This design was run with modified .lib files in place of the original ASAP7 PDK's. Gate delays, capacitances and power were changed (see the excerpt below), so these are not the results of the original ASAP7. The PDK's .lef, .gds and wire RC files are unchanged.

==> src/rtl/physicaloid_scif_stream_bridge.sv <==
// physicaloid_scif_stream_bridge
//   Single-clock bridge between Avalon-ST byte streams and the Physicaloid
//   serial interface (SCIF). The host-driven scif_sclk is oversampled in the
//   clk domain, and all serial activity happens on its synchronised edges.
// Ports
//   clk, reset        : system clock, synchronous active-high reset
//   out_*             : Avalon-ST source fed by the SCIF->Avalon FIFO (infifo)
//   in_*              : Avalon-ST sink feeding the Avalon->SCIF FIFO (outfifo)
//   scif_sclk/txd     : host serial clock and host->FPGA data
//   scif_txr_n        : FPGA ready to receive (active low), updated on sclk fall
//   scif_rxd          : FPGA->host data, updated on sclk fall
//   scif_rxr_n        : host ready to receive (active low)
//   stat_framing_err  : 1-clk pulse, bad stop bit, byte dropped
//   stat_overrun      : 1-clk pulse, good byte dropped because infifo is full
//   in_level          : infifo occupancy
module physicaloid_scif_stream_bridge #(
  parameter int DATA_BITS      = 8,
  parameter int IN_DEPTH_LOG2  = 4,
  parameter int OUT_DEPTH_LOG2 = 4,
  parameter int TXR_MARGIN     = 2
) (
  input  logic                     clk,
  input  logic                     reset,
  input  logic                     out_ready,
  output logic                     out_valid,
  output logic [DATA_BITS-1:0]     out_data,
  output logic                     in_ready,
  input  logic                     in_valid,
  input  logic [DATA_BITS-1:0]     in_data,
  input  logic                     scif_sclk,
  input  logic                     scif_txd,
  output logic                     scif_txr_n,
  output logic                     scif_rxd,
  input  logic                     scif_rxr_n,
  output logic                     stat_framing_err,
  output logic                     stat_overrun,
  output logic [IN_DEPTH_LOG2:0]   in_level
);

  localparam int IN_DEPTH  = 2 ** IN_DEPTH_LOG2;
  localparam int OUT_DEPTH = 2 ** OUT_DEPTH_LOG2;
  localparam int CNT_W     = $clog2(DATA_BITS + 1);
  localparam logic [IN_DEPTH_LOG2:0]  IN_DEPTH_C  = (IN_DEPTH_LOG2 + 1)'(IN_DEPTH);
  localparam logic [IN_DEPTH_LOG2:0]  MARGIN_C    = (IN_DEPTH_LOG2 + 1)'(TXR_MARGIN);
  localparam logic [OUT_DEPTH_LOG2:0] OUT_DEPTH_C = (OUT_DEPTH_LOG2 + 1)'(OUT_DEPTH);
  localparam logic [CNT_W-1:0]        LAST_BIT_C  = CNT_W'(DATA_BITS - 1);

  typedef enum logic [1:0] {RX_IDLE = 2'd0, RX_DATA = 2'd1, RX_STOP = 2'd2} rx_state_t;
  typedef enum logic [1:0] {TX_IDLE = 2'd0, TX_DATA = 2'd1, TX_STOP = 2'd2} tx_state_t;

  // ---------------- synchronisers and edge detection ----------------
  logic [1:0] sclk_sync_r, txd_sync_r, rxr_sync_r;
  logic       sclk_dly_r;
  logic       sclk_rise_s, sclk_fall_s, txd_s, rxr_s;

  // Two-flop synchronisers plus one delay stage for sclk edge detection
  always_ff @(posedge clk) begin
    if (reset) begin
      sclk_sync_r <= 2'b11;
      txd_sync_r  <= 2'b11;
      rxr_sync_r  <= 2'b11;
      sclk_dly_r  <= 1'b1;
    end else begin
      sclk_sync_r <= {sclk_sync_r[0], scif_sclk};
      txd_sync_r  <= {txd_sync_r[0], scif_txd};
      rxr_sync_r  <= {rxr_sync_r[0], scif_rxr_n};
      sclk_dly_r  <= sclk_sync_r[1];
    end
  end

  assign sclk_rise_s = sclk_sync_r[1] & ~sclk_dly_r;
  assign sclk_fall_s = ~sclk_sync_r[1] & sclk_dly_r;
  assign txd_s       = txd_sync_r[1];
  assign rxr_s       = rxr_sync_r[1];

  // ---------------- infifo (SCIF -> Avalon) ----------------
  logic [DATA_BITS-1:0]     in_mem_r [IN_DEPTH];
  logic [IN_DEPTH_LOG2-1:0] in_wr_ptr_r, in_rd_ptr_r;
  logic [IN_DEPTH_LOG2:0]   in_count_r;
  logic                     in_full_s, in_pop_s;

  // ---------------- deserialiser ----------------
  rx_state_t            rx_state_r, rx_state_nxt_s;
  logic [CNT_W-1:0]     rx_cnt_r;
  logic [DATA_BITS-1:0] rx_shreg_r;
  logic [DATA_BITS:0]   rx_cat_s;
  logic                 rx_clr_s, rx_shift_s, rx_push_s, rx_ovr_s, rx_ferr_s;
  logic                 ferr_r, ovr_r, txr_n_r;

  assign rx_cat_s = {txd_s, rx_shreg_r};

  // Deserialiser state register
  always_ff @(posedge clk) begin
    if (reset) begin
      rx_state_r <= RX_IDLE;
    end else begin
      rx_state_r <= rx_state_nxt_s;
    end
  end

  // Deserialiser next state; every STOP outcome is exactly one of push/overrun/framing
  always_comb begin
    rx_state_nxt_s = rx_state_r;
    rx_clr_s       = 1'b0;
    rx_shift_s     = 1'b0;
    rx_push_s      = 1'b0;
    rx_ovr_s       = 1'b0;
    rx_ferr_s      = 1'b0;
    if (sclk_rise_s) begin
      case (rx_state_r)
        RX_IDLE: begin
          if (!txd_s) begin
            rx_state_nxt_s = RX_DATA;
            rx_clr_s       = 1'b1;
          end else begin
            rx_state_nxt_s = RX_IDLE;
          end
        end
        RX_DATA: begin
          rx_shift_s = 1'b1;
          if (rx_cnt_r == LAST_BIT_C) begin
            rx_state_nxt_s = RX_STOP;
          end else begin
            rx_state_nxt_s = RX_DATA;
          end
        end
        RX_STOP: begin
          rx_state_nxt_s = RX_IDLE;
          if (!txd_s) begin
            rx_ferr_s = 1'b1;
          end else if (in_full_s) begin
            rx_ovr_s = 1'b1;
          end else begin
            rx_push_s = 1'b1;
          end
        end
        default: rx_state_nxt_s = RX_IDLE;
      endcase
    end else begin
      rx_state_nxt_s = rx_state_r;
    end
  end

  // Deserialiser shift register (LSB arrives first) and bit counter
  always_ff @(posedge clk) begin
    if (reset) begin
      rx_cnt_r   <= '0;
      rx_shreg_r <= '0;
    end else if (rx_clr_s) begin
      rx_cnt_r <= '0;
    end else if (rx_shift_s) begin
      rx_shreg_r <= rx_cat_s[DATA_BITS:1];
      rx_cnt_r   <= rx_cnt_r + CNT_W'(1);
    end
  end

  // Status pulses, one clk wide
  always_ff @(posedge clk) begin
    if (reset) begin
      ferr_r <= 1'b0;
      ovr_r  <= 1'b0;
    end else begin
      ferr_r <= rx_ferr_s;
      ovr_r  <= rx_ovr_s;
    end
  end

  assign in_full_s = (in_count_r == IN_DEPTH_C);
  assign out_valid = (in_count_r != '0);
  assign in_pop_s  = out_valid & out_ready;

  // infifo storage; emptied logically by pointer reset
  always_ff @(posedge clk) begin
    if (rx_push_s) begin
      in_mem_r[in_wr_ptr_r] <= rx_shreg_r;
    end
  end

  // infifo pointers and occupancy
  always_ff @(posedge clk) begin
    if (reset) begin
      in_wr_ptr_r <= '0;
      in_rd_ptr_r <= '0;
      in_count_r  <= '0;
    end else begin
      if (rx_push_s) in_wr_ptr_r <= in_wr_ptr_r + IN_DEPTH_LOG2'(1);
      if (in_pop_s)  in_rd_ptr_r <= in_rd_ptr_r + IN_DEPTH_LOG2'(1);
      if (rx_push_s && !in_pop_s) begin
        in_count_r <= in_count_r + (IN_DEPTH_LOG2 + 1)'(1);
      end else if (in_pop_s && !rx_push_s) begin
        in_count_r <= in_count_r - (IN_DEPTH_LOG2 + 1)'(1);
      end
    end
  end

  // TXR is ready while free entries exceed the margin; changes only on sclk fall
  always_ff @(posedge clk) begin
    if (reset) begin
      txr_n_r <= 1'b1;
    end else if (sclk_fall_s) begin
      txr_n_r <= ~((IN_DEPTH_C - in_count_r) > MARGIN_C);
    end
  end

  // ---------------- outfifo (Avalon -> SCIF) ----------------
  logic [DATA_BITS-1:0]      out_mem_r [OUT_DEPTH];
  logic [OUT_DEPTH_LOG2-1:0] out_wr_ptr_r, out_rd_ptr_r;
  logic [OUT_DEPTH_LOG2:0]   out_count_r, out_count_nxt_s;
  logic                      out_push_s, out_pop_s, in_ready_r;

  assign out_push_s = in_valid & in_ready_r;

  // Next outfifo occupancy, used so in_ready is registered yet exact
  always_comb begin
    out_count_nxt_s = out_count_r;
    if (out_push_s && !out_pop_s) begin
      out_count_nxt_s = out_count_r + (OUT_DEPTH_LOG2 + 1)'(1);
    end else if (out_pop_s && !out_push_s) begin
      out_count_nxt_s = out_count_r - (OUT_DEPTH_LOG2 + 1)'(1);
    end else begin
      out_count_nxt_s = out_count_r;
    end
  end

  // outfifo storage
  always_ff @(posedge clk) begin
    if (out_push_s) begin
      out_mem_r[out_wr_ptr_r] <= in_data;
    end
  end

  // outfifo pointers, occupancy and sink ready
  always_ff @(posedge clk) begin
    if (reset) begin
      out_wr_ptr_r <= '0;
      out_rd_ptr_r <= '0;
      out_count_r  <= '0;
      in_ready_r   <= 1'b0;
    end else begin
      if (out_push_s) out_wr_ptr_r <= out_wr_ptr_r + OUT_DEPTH_LOG2'(1);
      if (out_pop_s)  out_rd_ptr_r <= out_rd_ptr_r + OUT_DEPTH_LOG2'(1);
      out_count_r <= out_count_nxt_s;
      in_ready_r  <= (out_count_nxt_s != OUT_DEPTH_C);
    end
  end

  // ---------------- serialiser ----------------
  tx_state_t            tx_state_r, tx_state_nxt_s;
  logic [CNT_W-1:0]     tx_cnt_r;
  logic [DATA_BITS-1:0] tx_shreg_r;
  logic                 tx_shift_s, tx_stop_s, rxd_r;

  // Serialiser state register
  always_ff @(posedge clk) begin
    if (reset) begin
      tx_state_r <= TX_IDLE;
    end else begin
      tx_state_r <= tx_state_nxt_s;
    end
  end

  // Serialiser next state; host readiness is only consulted between frames
  always_comb begin
    tx_state_nxt_s = tx_state_r;
    out_pop_s      = 1'b0;
    tx_shift_s     = 1'b0;
    tx_stop_s      = 1'b0;
    if (sclk_fall_s) begin
      case (tx_state_r)
        TX_IDLE: begin
          if ((out_count_r != '0) && !rxr_s) begin
            tx_state_nxt_s = TX_DATA;
            out_pop_s      = 1'b1;
          end else begin
            tx_state_nxt_s = TX_IDLE;
          end
        end
        TX_DATA: begin
          tx_shift_s = 1'b1;
          if (tx_cnt_r == LAST_BIT_C) begin
            tx_state_nxt_s = TX_STOP;
          end else begin
            tx_state_nxt_s = TX_DATA;
          end
        end
        TX_STOP: begin
          tx_stop_s      = 1'b1;
          tx_state_nxt_s = TX_IDLE;
        end
        default: tx_state_nxt_s = TX_IDLE;
      endcase
    end else begin
      tx_state_nxt_s = tx_state_r;
    end
  end

  // Serialiser datapath: start bit on pop, then LSB-first data, then stop bit
  always_ff @(posedge clk) begin
    if (reset) begin
      rxd_r      <= 1'b1;
      tx_cnt_r   <= '0;
      tx_shreg_r <= '0;
    end else if (out_pop_s) begin
      rxd_r      <= 1'b0;
      tx_cnt_r   <= '0;
      tx_shreg_r <= out_mem_r[out_rd_ptr_r];
    end else if (tx_shift_s) begin
      rxd_r      <= tx_shreg_r[0];
      tx_shreg_r <= tx_shreg_r >> 1;
      tx_cnt_r   <= tx_cnt_r + CNT_W'(1);
    end else if (tx_stop_s) begin
      rxd_r <= 1'b1;
    end
  end

  assign out_data         = in_mem_r[in_rd_ptr_r];
  assign in_ready         = in_ready_r;
  assign scif_txr_n       = txr_n_r;
  assign scif_rxd         = rxd_r;
  assign stat_framing_err = ferr_r;
  assign stat_overrun     = ovr_r;
  assign in_level         = in_count_r;

endmodule

==> config.mk <==
export PLATFORM = asap7
export DESIGN_NAME = physicaloid_scif_stream_bridge
export DESIGN_NICKNAME = d
export VERILOG_FILES = /design/src/rtl/physicaloid_scif_stream_bridge.sv
export SDC_FILE = /design/constraint.sdc
export NUM_CORES = 1
export LEC_CHECK = 0
export BUFFER_PORTS_ARGS = -buffer_cell BUFx4_ASAP7_75t_R
export CAP_MARGIN = 20
export CORE_ASPECT_RATIO = 1.25
export CORE_MARGIN = 1.2
export CORE_UTILIZATION = 35
export CORNER = TC
export DETAILED_ROUTE_END_ITERATION = 12
export SLEW_MARGIN = 20
export SYNTH_ARGS = -nofsm -noshare
export SYNTH_HDL_FRONTEND = slang
export SYNTH_SLANG_ARGS = --single-unit
export TC_NLDM_LIB_FILES = /design/modified/asap7sc7p5t_AO_RVT_TT_nldm_211120.lib /design/modified/asap7sc7p5t_INVBUF_RVT_TT_nldm_220122.lib /design/modified/asap7sc7p5t_OA_RVT_TT_nldm_211120.lib /design/modified/asap7sc7p5t_SIMPLE_RVT_TT_nldm_211120.lib /design/modified/asap7sc7p5t_SEQ_RVT_TT_nldm_220123.lib
==> constraint.sdc <==
# times in ps, capacitances in fF
create_clock -name clk -period 560 [get_ports clk]
set_input_delay 112 -clock clk [delete_from_list [all_inputs] [get_ports clk]]
set_output_delay 112 -clock clk [all_outputs]
set_load 1 [all_outputs]
==> asap7_excerpts/config.mk <==
# Excerpt of asap7/config.mk
# A value set with ?= is a default, which the design's own settings replace.
export DONT_USE_CELLS          = *x1p*_ASAP7* *xp*_ASAP7*
export DONT_USE_CELLS          += SDF* ICG*
export PLACE_DENSITY ?= 0.60
export MIN_ROUTING_LAYER       ?= M2
export MIN_CLK_ROUTING_LAYER   ?= M4
export MAX_ROUTING_LAYER       ?= M7
==> asap7_excerpts/tech.lef <==
# Excerpt of asap7/lef/asap7_tech_1x_201209.lef
LAYER M1
  TYPE ROUTING ;
  DIRECTION VERTICAL ;
  PITCH 0.036 ;
  WIDTH 0.018 ;
END M1
LAYER M2
  TYPE ROUTING ;
  DIRECTION HORIZONTAL ;
  WIDTH 0.018 ;
  PITCH 0.045 0.036 ;
END M2
LAYER M3
  TYPE ROUTING ;
  DIRECTION VERTICAL ;
  PITCH 0.036 ;
  WIDTH 0.018 ;
END M3
LAYER M4
  TYPE ROUTING ;
  DIRECTION HORIZONTAL ;
  PITCH 0.048 ;
  WIDTH 0.024 ;
END M4
LAYER M5
  TYPE ROUTING ;
  DIRECTION VERTICAL ;
  PITCH 0.048 ;
  WIDTH 0.024 ;
END M5
LAYER M6
  TYPE ROUTING ;
  DIRECTION HORIZONTAL ;
  PITCH 0.064 ;
  WIDTH 0.032 ;
END M6
LAYER M7
  TYPE ROUTING ;
  DIRECTION VERTICAL ;
  PITCH 0.064 ;
  WIDTH 0.032 ;
  TYPE ROUTING ;
  DIRECTION VERTICAL ;
END M7
# Excerpt of asap7/lef/asap7sc7p5t_28_R_1x_220121a.lef
SITE asap7sc7p5t
  CLASS CORE ;
  SIZE 0.054 BY 0.270 ;
END asap7sc7p5t
==> asap7_excerpts/setRC.tcl <==
# Excerpt of asap7/setRC.tcl
# Resistance in kohm and capacitance in fF, per um of wire. Final timing uses extracted values instead.
set_layer_rc -layer M2 -resistance 4.62311E-02 -capacitance 1.84542E-01
set_layer_rc -layer M3 -resistance 3.63251E-02 -capacitance 1.53955E-01
set_layer_rc -layer M4 -resistance 2.03083E-02 -capacitance 1.89434E-01
set_layer_rc -layer M5 -resistance 1.93005E-02 -capacitance 1.71593E-01
set_layer_rc -layer M6 -resistance 1.18619E-02 -capacitance 1.76146E-01
set_layer_rc -layer M7 -resistance 1.25311E-02 -capacitance 1.47030E-01
set_wire_rc -signal -resistance 3.23151E-02 -capacitance 1.73323E-01
set_wire_rc -clock -resistance 5.13971E-02 -capacitance 1.44549E-01
==> asap7_excerpts/modified/cells.lib <==
/* modified .lib: these are not the original PDK's values */
/* An excerpt, not the whole library; the values are the modified ones that the flow read. It holds,
   for a selection of cell families, the type with the most total area after synthesis. It also
   covers part of the worst setup path after layout. Delay tables are given for some arcs of that
   path, cut to the rows and columns near its slews and loads. Of an arc's conditions, only those
   that set its delay on the path are kept. Further tables are examples, with their first few index
   points only. All files have the units and conditions of the first. Other cells, attributes and
   tables are omitted. */
/* /design/modified/asap7sc7p5t_AO_RVT_TT_nldm_211120.lib (modified) */
library (asap7sc7p5t_AO_RVT_TT_nldm_211120) {
  delay_model : table_lookup;
  capacitive_load_unit (1,ff);
  leakage_power_unit : "1pW";
  time_unit : "1ps";
  voltage_unit : "1V";
  nom_voltage : 0.7;
  lu_table_template (delay_template_7x7_x1) {
    variable_1 : input_net_transition;
    variable_2 : total_output_net_capacitance;
  }
  cell (AO21x1_ASAP7_75t_R) {
    area : 0.08748;
    leakage_power () {
      value : 353.079;
    }
    pin (Y) {
      direction : output;
      function : "(A1 * A2) + (B)";
      max_capacitance : 46.08;
      timing () {
        related_pin : "B";
        timing_sense : positive_unate;
        timing_type : combinational;
        when : "(!A1 * A2)";
        cell_fall (delay_template_7x7_x1) {
          index_1 ("5, 10, 20");
          index_2 ("0.72, 1.44");
          values ( \
            "16.2318, 18.6117", \
            "17.2056, 19.5857", \
            "19.2016, 21.5659" \
          );
        }
      }
    }
    pin (A1) {
      direction : input;
      capacitance : 0.511543;
    }
    pin (A2) {
      direction : input;
      capacitance : 0.524418;
    }
    pin (B) {
      direction : input;
      capacitance : 0.525078;
    }
  }
}
/* /design/modified/asap7sc7p5t_INVBUF_RVT_TT_nldm_220122.lib (modified) */
library (asap7sc7p5t_INVBUF_RVT_TT_nldm_211120) {
  lu_table_template (delay_template_7x7_x1) {
    variable_1 : input_net_transition;
    variable_2 : total_output_net_capacitance;
  }
  cell (BUFx2_ASAP7_75t_R) {
    area : 0.0729;
    leakage_power () {
      value : 308.323;
    }
    pin (Y) {
      direction : output;
      function : "A";
      max_capacitance : 92.16;
    }
    pin (A) {
      direction : input;
      capacitance : 0.55565;
    }
  }
  cell (BUFx4_ASAP7_75t_R) {
    area : 0.10206;
    pin (Y) {
      direction : output;
      function : "A";
      max_capacitance : 184.32;
      timing () {
        related_pin : "A";
        timing_sense : positive_unate;
        timing_type : combinational;
        cell_fall (delay_template_7x7_x1) {
          index_1 ("5, 10, 20");
          index_2 ("2.88, 5.76");
          values ( \
            "27.546, 31.3747", \
            "29.2888, 33.0953", \
            "33.0461, 36.8657" \
          );
        }
      }
    }
    pin (A) {
      direction : input;
      capacitance : 0.560301;
    }
  }
  cell (INVx1_ASAP7_75t_R) {
    area : 0.04374;
    leakage_power () {
      value : 139.152;
    }
    pin (Y) {
      direction : output;
      function : "!A";
      max_capacitance : 46.08;
      timing () {
        related_pin : "A";
        timing_sense : negative_unate;
        timing_type : combinational;
        cell_fall (delay_template_7x7_x1) {
          index_1 ("40, 80, 160");
          index_2 ("5.76, 11.52");
          values ( \
            "27.6887, 42.3875", \
            "37.2426, 53.7486", \
            "50.3454, 72.7821" \
          );
        }
      }
    }
    pin (A) {
      direction : input;
      capacitance : 0.502142;
    }
  }
}
/* /design/modified/asap7sc7p5t_OA_RVT_TT_nldm_211120.lib (modified) */
library (asap7sc7p5t_OA_RVT_TT_nldm_211120) {
  lu_table_template (delay_template_7x7_x1) {
    variable_1 : input_net_transition;
    variable_2 : total_output_net_capacitance;
  }
  power_lut_template (power_template_7x7_x1) {
    variable_1 : input_transition_time;
    variable_2 : total_output_net_capacitance;
  }
  cell (OA211x2_ASAP7_75t_R) {
    area : 0.11664;
    leakage_power () {
      value : 226.578;
    }
    pin (Y) {
      direction : output;
      function : "(A1 * B * C) + (A2 * B * C)";
      max_capacitance : 92.16;
      timing () {
        related_pin : "A2";
        timing_sense : positive_unate;
        timing_type : combinational;
        cell_fall (delay_template_7x7_x1) {
          index_1 ("5, 10");
          index_2 ("1.44, 2.88");
          values ( \
            "39.7628, 44.7655", \
            "41.4376, 46.4255" \
          );
        }
      }
      timing () {
        related_pin : "C";
        timing_sense : positive_unate;
        timing_type : combinational;
        when : "(A1 * A2 * B)";
        cell_fall (delay_template_7x7_x1) {
          index_1 ("40, 80");
          index_2 ("1.44, 2.88, 5.76");
          values ( \
            "62.7152, 67.841, 75.9674", \
            "80.755, 85.9643, 94.1051" \
          );
        }
      }
      internal_power () {
        related_pin : "C";
        when : "(!A1 * A2 * B)";
        rise_power (power_template_7x7_x1) {
          index_1 ("5, 10");
          index_2 ("1.44, 2.88");
          values ( \
            "0.096699, 0.0998753", \
            "0.0956862, 0.098934" \
          );
        }
      }
    }
    pin (A1) {
      direction : input;
      capacitance : 0.488092;
    }
    pin (A2) {
      direction : input;
      capacitance : 0.516908;
    }
    pin (B) {
      direction : input;
      capacitance : 0.393812;
    }
    pin (C) {
      direction : input;
      capacitance : 0.404454;
    }
  }
}
/* /design/modified/asap7sc7p5t_SIMPLE_RVT_TT_nldm_211120.lib (modified) */
library (asap7sc7p5t_SIMPLE_RVT_TT_nldm_211120) {
  lu_table_template (delay_template_7x7_x1) {
    variable_1 : input_net_transition;
    variable_2 : total_output_net_capacitance;
  }
  power_lut_template (power_template_7x7_x1) {
    variable_1 : input_transition_time;
    variable_2 : total_output_net_capacitance;
  }
  cell (AND2x2_ASAP7_75t_R) {
    area : 0.08748;
    leakage_power () {
      value : 417.903;
    }
    pin (Y) {
      direction : output;
      function : "(A * B)";
      max_capacitance : 92.16;
      timing () {
        related_pin : "A";
        timing_sense : positive_unate;
        timing_type : combinational;
        cell_rise (delay_template_7x7_x1) {
          index_1 ("5, 10");
          index_2 ("1.44, 2.88, 5.76");
          values ( \
            "20.4065, 24.1694, 30.7071", \
            "21.6785, 25.4301, 31.993" \
          );
        }
      }
    }
    pin (A) {
      direction : input;
      capacitance : 0.391494;
    }
    pin (B) {
      direction : input;
      capacitance : 0.426321;
    }
  }
  cell (FAx1_ASAP7_75t_R) {
    area : 0.20412;
    leakage_power () {
      value : 422.256;
    }
    pin (CON) {
      direction : output;
      function : "(!A * !B) + (!A * !CI) + (!B * !CI)";
      max_capacitance : 46.08;
      timing () {
        related_pin : "A";
        timing_sense : negative_unate;
        timing_type : combinational;
        cell_rise (delay_template_7x7_x1) {
          index_1 ("5, 10");
          index_2 ("0.72, 1.44");
          values ( \
            "25.2581, 32.6674", \
            "27.362, 34.8421" \
          );
        }
      }
    }
    pin (SN) {
      direction : output;
      function : "(A * B * !CI) + (A * !B * CI) + (!A * B * CI) + (!A * !B * !CI)";
      max_capacitance : 46.08;
    }
    pin (A) {
      direction : input;
      capacitance : 1.77215;
    }
    pin (B) {
      direction : input;
      capacitance : 1.93681;
    }
    pin (CI) {
      direction : input;
      capacitance : 1.44963;
    }
  }
  cell (NAND2x1_ASAP7_75t_R) {
    area : 0.08748;
    leakage_power () {
      value : 220.79;
    }
    pin (Y) {
      direction : output;
      function : "(!A) + (!B)";
      max_capacitance : 46.08;
      timing () {
        related_pin : "A";
        timing_sense : negative_unate;
        timing_type : combinational;
        cell_rise (delay_template_7x7_x1) {
          index_1 ("5, 10");
          index_2 ("0.72, 1.44, 2.88");
          values ( \
            "11.4148, 14.6754, 21.0351", \
            "13.3018, 16.6694, 23.0078" \
          );
        }
      }
      internal_power () {
        related_pin : "B";
        rise_power (power_template_7x7_x1) {
          index_1 ("5, 10, 20");
          index_2 ("0.72, 1.44, 2.88");
          values ( \
            "0.137665, 0.143142, 0.147577", \
            "0.13225, 0.13654, 0.141503", \
            "0.126892, 0.130156, 0.135102" \
          );
        }
      }
    }
    pin (A) {
      direction : input;
      capacitance : 0.990183;
    }
    pin (B) {
      direction : input;
      capacitance : 0.990331;
    }
  }
  cell (NOR2x1_ASAP7_75t_R) {
    area : 0.08748;
    leakage_power () {
      value : 159.202;
    }
    pin (Y) {
      direction : output;
      function : "(!A * !B)";
      max_capacitance : 46.08;
      timing () {
        related_pin : "A";
        timing_sense : negative_unate;
        timing_type : combinational;
        cell_rise (delay_template_7x7_x1) {
          index_1 ("5, 10");
          index_2 ("0.72, 1.44, 2.88");
          values ( \
            "10.4457, 13.6034, 19.8241", \
            "12.138, 15.3206, 21.5736" \
          );
        }
      }
    }
    pin (A) {
      direction : input;
      capacitance : 0.821115;
    }
    pin (B) {
      direction : input;
      capacitance : 0.834088;
    }
  }
  cell (OR3x1_ASAP7_75t_R) {
    area : 0.08748;
    leakage_power () {
      value : 207.452;
    }
    pin (Y) {
      direction : output;
      function : "(A) + (B) + (C)";
      max_capacitance : 46.08;
      timing () {
        related_pin : "A";
        timing_sense : positive_unate;
        timing_type : combinational;
        cell_rise (delay_template_7x7_x1) {
          index_1 ("5, 10");
          index_2 ("0.72, 1.44, 2.88");
          values ( \
            "12.7725, 15.7104, 21.2935", \
            "14.3812, 17.3135, 22.9054" \
          );
        }
      }
    }
    pin (A) {
      direction : input;
      capacitance : 0.544188;
    }
    pin (B) {
      direction : input;
      capacitance : 0.508817;
    }
    pin (C) {
      direction : input;
      capacitance : 0.50908;
    }
  }
  cell (XNOR2x2_ASAP7_75t_R) {
    area : 0.16038;
    leakage_power () {
      value : 328.786;
    }
    pin (Y) {
      direction : output;
      function : "(A * B) + (!A * !B)";
      max_capacitance : 92.16;
      timing () {
        related_pin : "A";
        timing_sense : positive_unate;
        timing_type : combinational;
        when : "B";
        cell_rise (delay_template_7x7_x1) {
          index_1 ("5, 10, 20");
          index_2 ("1.44, 2.88");
          values ( \
            "28.1536, 32.9049", \
            "29.638, 34.3887", \
            "32.5283, 37.2632" \
          );
        }
      }
    }
    pin (A) {
      direction : input;
      capacitance : 0.690585;
    }
    pin (B) {
      direction : input;
      capacitance : 0.667647;
    }
  }
}
/* /design/modified/asap7sc7p5t_SEQ_RVT_TT_nldm_220123.lib (modified) */
library (asap7sc7p5t_SEQ_RVT_TT_nldm_220123) {
  lu_table_template (delay_template_7x7) {
    variable_1 : input_net_transition;
    variable_2 : total_output_net_capacitance;
  }
  power_lut_template (passive_power_template_7x1) {
    variable_1 : input_transition_time;
  }
  cell (DFFHQNx1_ASAP7_75t_R) {
    area : 0.2916;
    leakage_power () {
      value : 392.85;
    }
    pin (QN) {
      direction : output;
      function : "IQN";
      max_capacitance : 46.08;
    }
    pin (CLK) {
      direction : input;
      capacitance : 0.389284;
      internal_power () {
        when : "(!D * !QN)";
        fall_power (passive_power_template_7x1) {
          index_1 ("5, 10, 20");
          values ( \
            "0.367256, 0.365059, 0.361284" \
          );
        }
      }
    }
    pin (D) {
      direction : input;
      capacitance : 0.458234;
    }
    ff (IQN,IQNN) {
      clocked_on : "CLK";
      next_state : "!D";
    }
  }
  cell (DFFHQNx3_ASAP7_75t_R) {
    area : 0.32076;
    pin (QN) {
      direction : output;
      function : "IQN";
      max_capacitance : 92.16;
      timing () {
        related_pin : "CLK";
        timing_sense : non_unate;
        timing_type : rising_edge;
        cell_rise (delay_template_7x7) {
          index_1 ("10, 20");
          index_2 ("11.52, 23.04");
          values ( \
            "89.0076, 108.45", \
            "92.3711, 111.812" \
          );
        }
      }
    }
    pin (CLK) {
      direction : input;
      capacitance : 0.389715;
    }
    pin (D) {
      direction : input;
      capacitance : 0.458118;
    }
    ff (IQN,IQNN) {
      clocked_on : "CLK";
      next_state : "!D";
    }
  }
}
# results with the modified .lib
**Word-level counts from Yosys, hierarchy flattened**

Memory sizes are Yosys's and may differ from the RTL's. A register that Yosys moved wholly into a read port is not among the register bits.
Index checks and enable logic that the tools add are counted.

- Register bits: 66
- Memory bits (writable): 256
- Input port bits: 15
- Output and inout port bits: 19
- Word-level logic and storage cells: 116
- Memories: 2

Memories:

| name | depth | bits a word | rd ports | clocked after Yosys merged registers in | write ports | line | text |
|---|---|---|---|---|---|---|---|
| in_mem_r | 16 | 8 | 1 | 1 | 1 | 77 | `logic [DATA_BITS-1:0] in_mem_r [IN_DEPTH];` |
| out_mem_r | 16 | 8 | 1 | 1 | 1 | 206 | `logic [DATA_BITS-1:0] out_mem_r [OUT_DEPTH];` |

- $add $sub $neg: 11
- Magnitude comparators: 1
- Equal/unequal tests: 8
- Mux-type cells: 40
- Bitwise gates (word level): 11
- Reductions and logical operators: 22

Operators by type and width:

| cell | count |
|---|---|
| 1-bit two-way mux | 26 |
| 4-bit by 1-bit adder with 4-bit output, second input constant | 6 |
| 5-bit two-way mux | 4 |
| 4-bit two-way mux | 4 |
| 8-bit two-way mux | 2 |
| 5-bit by 1-bit adder with 5-bit output, second input constant | 2 |
| 5-bit nonzero test | 2 |
| 5-bit by 1-bit subtractor with 5-bit output, second input constant | 2 |
| 4-bit by 3-bit == test with 1-bit output, second input constant | 2 |
| 2-bit case mux with 2 select lines | 2 |
| 1-bit NOT | 7 |
| 5-bit == test, second input constant | 1 |
| 5-bit by 2-bit greater-than comparator with 1-bit output, second input constant | 1 |
| 1-bit logical AND | 5 |
| 1-bit logical NOT | 5 |
| 5-bit inequality test, second input constant | 1 |
| 5-bit subtractor, first input constant | 1 |
| 1-bit bitwise AND | 4 |
| 2-bit by 1-bit == test with 1-bit output, second input constant | 2 |
| 2-bit == test, second input constant | 2 |
| 2-bit logical NOT | 2 |
| 2-bit two-way mux | 2 |
| 2-bit nonzero test | 2 |
| 2-bit OR reduction | 2 |
| 4 further kinds | 4 |

**Depth between registers and ports, before layout**

- Depth in word-level cells: 9
- Mapped depth: 11
- Gate-level depth less buffers: 10

**Worst setup path after synthesis**

Ideal clock, no wire load.

- Path type: register to output
- From: reg (tool-made name)
- To: out out_data[2]
- Data arrival time: 263.9 ps
- Required time: 448.0 ps
- Setup slack: 184.1 ps
- Cell stages (with the launch flop): 8
- Buffers on the path: 2
- Path through: DFFHQNx1 > BUFx2 > BUFx3 > NAND2x1 > OA211x2 > OR3x1 > OA211x2 > AO21x1

RTL lines:

| element | line | text |
|---|---|---|
| end, declared | 26 | `output logic [DATA_BITS-1:0] out_data,` |

**The excerpt's cells in the synthesized netlist**

Cells by type:

| cell | count | total area (sq um) |
|---|---|---|
| DFFHQNx1 | 330 | 96.228 |
| NAND2x1 | 263 | 23.007 |
| OA211x2 | 134 | 15.630 |
| AO21x1 | 147 | 12.860 |
| BUFx2 | 113 | 8.238 |
| INVx1 | 184 | 8.048 |
| AND2x2 | 89 | 7.786 |
| NOR2x1 | 79 | 6.911 |
| OR3x1 | 57 | 4.986 |
| XNOR2x2 | 7 | 1.123 |
| FAx1 | 1 | 0.204 |
| other types (25) | 406 | 45.737 |
| all cells | 1810 | 230.758 |

**Cell delays on the worst setup path of the routed design**

Extracted parasitics: loads include the wires, and delays are computed at the effective capacitance, not at the whole load.

- Path type: register to output
- Clock arrival at the launching flip-flop: 95.4 ps

Arcs:

| cell | timing arc | edge in and out | input wire delay (ps) | slew at the input (ps) | fanout | load capacitance (fF) | cell delay (ps) |
|---|---|---|---|---|---|---|---|
| DFFHQNx3 | CLK to QN | rise to rise | 0.0 | 17.5 | 19 | 21.07 | 106.2 |
| INVx1 | A to Y | rise to fall | 3.4 | 91.1 | 16 | 8.52 | 46.7 |
| OA211x2 | C to Y | fall to fall | 1.2 | 62.1 | 1 | 0.63 | 69.7 |
| AO21x1 | B to Y | fall to fall | 0.0 | 16.9 | 1 | 0.69 | 18.5 |
| OA211x2 | A2 to Y | fall to fall | 0.1 | 7.8 | 1 | 0.65 | 37.9 |
| AO21x1 | B to Y | fall to fall | 0.1 | 16.9 | 1 | 1.06 | 19.6 |
| BUFx4 | A to Y | fall to fall | 0.1 | 9.9 | 1 | 1.26 | 27.1 |

- Data arrival time: 426.2 ps
- Required time: 448.0 ps
- Setup slack: 21.8 ps

# results with the modified .lib
==> results.toml <==
[synth]
syn_avg_cell_area_um2 = 0.127
netlist_top_cells_count = "330 x DFFHQNx1, 263 x NAND2x1, 184 x INVx1"
yosysUniqueCellTypes = 36
synth_ff_type = "DFFHQNx1"
synth_simple_gate_area_frac = 0.249
synth_cells = 1810
synthAdderAreaFrac = 0.000885
synth_compound_area_frac = 0.244
yosys.area.top_type = "DFFHQNx1"
synth_top_area_frac = 0.417
synth_fp_nets = 1826
syn_area_um2 = 231
ys_async_sr_fraction = 0
ys_seq_area_frac = 0.417
synthXorXnorAreaFrac = 0.00765
synth_comb_area_leader = "simple AND/OR/NAND/NOR gates"
synth.most_common_cell = "DFFHQNx1"
synth.area.top_cells = "DFFHQNx1 42%, NAND2x1 10%, OA211x2 6.8%"
ys_seq_elements = 330
synth_warnings = 1

[drt]
drt_pass1_iterations = 4
drt_iter0_markers = 390
routedWlPerCell_um = 2.36
wl_um = 4610
ant_nets = 0
vias = 14500
drc = 0
avgViaCountPerCell = 7.43

[setup_path]
worstSetupEndpointType = "primary output"
crit_type = "reg -> out"
cp.required_ps = 448
crit_path_start_kind = "flop"
arrival_ps = 426
cp_max_fo = 19

[finish]
n_antenna_cell = 0
postLayoutCoreUtil = 0.367
area_growth_pct = 3.13
layout.nets = 1753
drive_above_1_share = 0.276

[sta]
period_share = 0.961
clock_skew_ps = 9.75
layout_setup_ws_ps = 21.8
tightestPinTransition_ps = 212
fmax_mhz = 1860
report.final.hold_viol_count = 0
relSlewSlack = 0.337
fin_tns_setup_ps = 0
min_period_ps = 538
grt_setup_unrepaired = "false"
final_max_slew_viol_count = 0
setup_viol = 0

[cts]
cts_tree = "built"
h-tree-depth = 1
clk_pin_slew_worst_paths_ps = 18
cts.path.max_buffers = 3
cts_root_buf = "BUFx8"
numCtsBuffers = 18
clk_latency_ps = 95
cts.sinks = 330
hold_buffers = 0

[grt]
grt_max_degree = 65
grt_pass1_wl_um = 7040
grt_pass1_vias = 13100
grtUsageTotal = 0.0688
grt_overflow_total = 0

[power_and_ir_drop]
p_seq_frac = 0.452
power_density_nw_per_um2 = 4680
p_leak_nw = 494
netSwitchingPower_mw = 0.375
intPower_mw = 0.738
vdd_drop_max_uv = 1680
clockPowerShare = 0.338
swShare = 0.337
power.total_mw = 1.11
comb_power_share = 0.211

[floorplanning]
io_pins = 34
die_h_um = 31.1
initial_core_util = 0.356
num_rows = 105
core-area_um2 = 649
die_w_um = 25.4
fp.dieArea_um2 = 789

[place]
place_ws_ps = 85.9
dp_hpwl_um = 3190
gp_congestion = 0.569
numPortBuffers = 33

[job]
maxCapViolCount = 0

[hold_path]
min_path_type = "reg -> reg"

[run_status]
status = "completed"
-- cell usage in the layout (no fill, tap or decap), types with 2 or more instances in the layout --
master	synthesis	final
OAI21x1	5	5
AND4x1	9	9
OAI22x1	2	2
XNOR2x2	7	7
XOR2x2	4	4
DFFHQNx1	330	327
AND5x2	7	7
OA21x2	139	139
OR5x1	4	4
OR4x1	16	16
BUFx16f	0	16
OR2x2	10	10
NAND3x1	2	2
NOR2x1	79	79
AOI21x1	82	82
AND2x2	89	89
INVx5	0	2
BUFx3	14	6
INVx3	0	2
AND3x1	61	61
AND5x1	22	22
BUFx8	0	5
BUFx4	0	33
INVx1	184	186
BUFx6f	9	7
OR3x1	57	57
NAND2x1	263	263
DFFHQNx3	0	2
AO21x1	147	147
OA211x2	134	134
OA31x2	10	10
AO211x2	2	2
-- sequential cells by signal, summed over array words and instances (netlist names), 2 cells and up, named ones only --
signal and flops:
in_mem_r 128, rx_shreg_r 8, rxr_sync_r 2, sclk_sync_r 2
out_wr_ptr_r 4, rx_state_r 2, tx_cnt_r 4, txd_sync_r 2
in_wr_ptr_r 4, out_count_r 5, tx_state_r 2, out_mem_r 128
in_level 5, tx_shreg_r 8, out_rd_ptr_r 4, in_rd_ptr_r 4
rx_cnt_r 4
-- metrics by stage --
step           hold slack [ps]  instances  area (um2)
2_1_floorplan             48.0       1810         231
3_3_place_gp              49.2       1926         231
3_5_place_dp              49.2       1926         231
4_1_cts                   44.1       1958         238
5_1_grt                   42.5       1958         238
6_report                  42.5       1958         238
-- per-layer routing --
metal	global-route usage	part of all wire	wire, um
M4	0.0102	0.046	211
M3	0.156	0.54	2480
M2	0.152	0.40	1830
M5	0.0110	0.020	93
M6	0	0	0
M7	0	0	0
-- critical path, cell delays in order (launching register included) --
cell and delay [ps]:
DFFHQNx3 106, INVx1 47, OA211x2 70, AO21x1 18, OA211x2 38, AO21x1 20, BUFx4 27
-- worst paths after layout --
check,startpoint,endpoint,slack [ps],cells after the start
hold / removal,txd_sync_r[0],txd_sync_r[1],42,1
hold reg to reg,txd_sync_r[0],txd_sync_r[1],42,1
setup / recovery,flop,out_data[7],22,6
setup reg to reg,in_level[1],in_wr_ptr_r[3],159,4
-- kinds of logic after synthesis --
family | count (synthesis)
and+or+nand+nor | 623
AOI/OAI and AO/OA | 524
DFF | 330
buffers and inverters | 321
xor gates and xnor gates | 11
adders and majority gates | 1
-- repair_timing --
item                                    4_1_cts  5_1_grt
resized for setup                             1        0
endpoints found under the hold margin         0        0
setup buffers                                 1        0
endpoints found under the setup margin        8        0
-- power by group through the flow --
| stage | Sequential, mW | Combinational (mW) | Clock [mW] |
|---|---|---|---|
| after floorplan | 0.506 | 0.200 | 0 |
| after global routing | 0.504 | 0.249 | 0.402 |
| final | 0.503 | 0.235 | 0.376 |
| after detailed placement | 0.521 | 0.231 | 0 |
| after global placement | 0.520 | 0.229 | 0 |
| after CTS | 0.504 | 0.236 | 0.381 |
-- area by class of cell --
type                            count  area (um2)
Inverter                          184        8.05
Sequential cell                   330        96.3
Clock buffer                       24        6.44
Multi-Input combinational cell   1159         116
Tap cell                          210        6.12
Fill cell                        2986         411
Clock inverter                      7       0.787
Timing Repair Buffer               44        4.68
(Power assumes the default switching activity.)
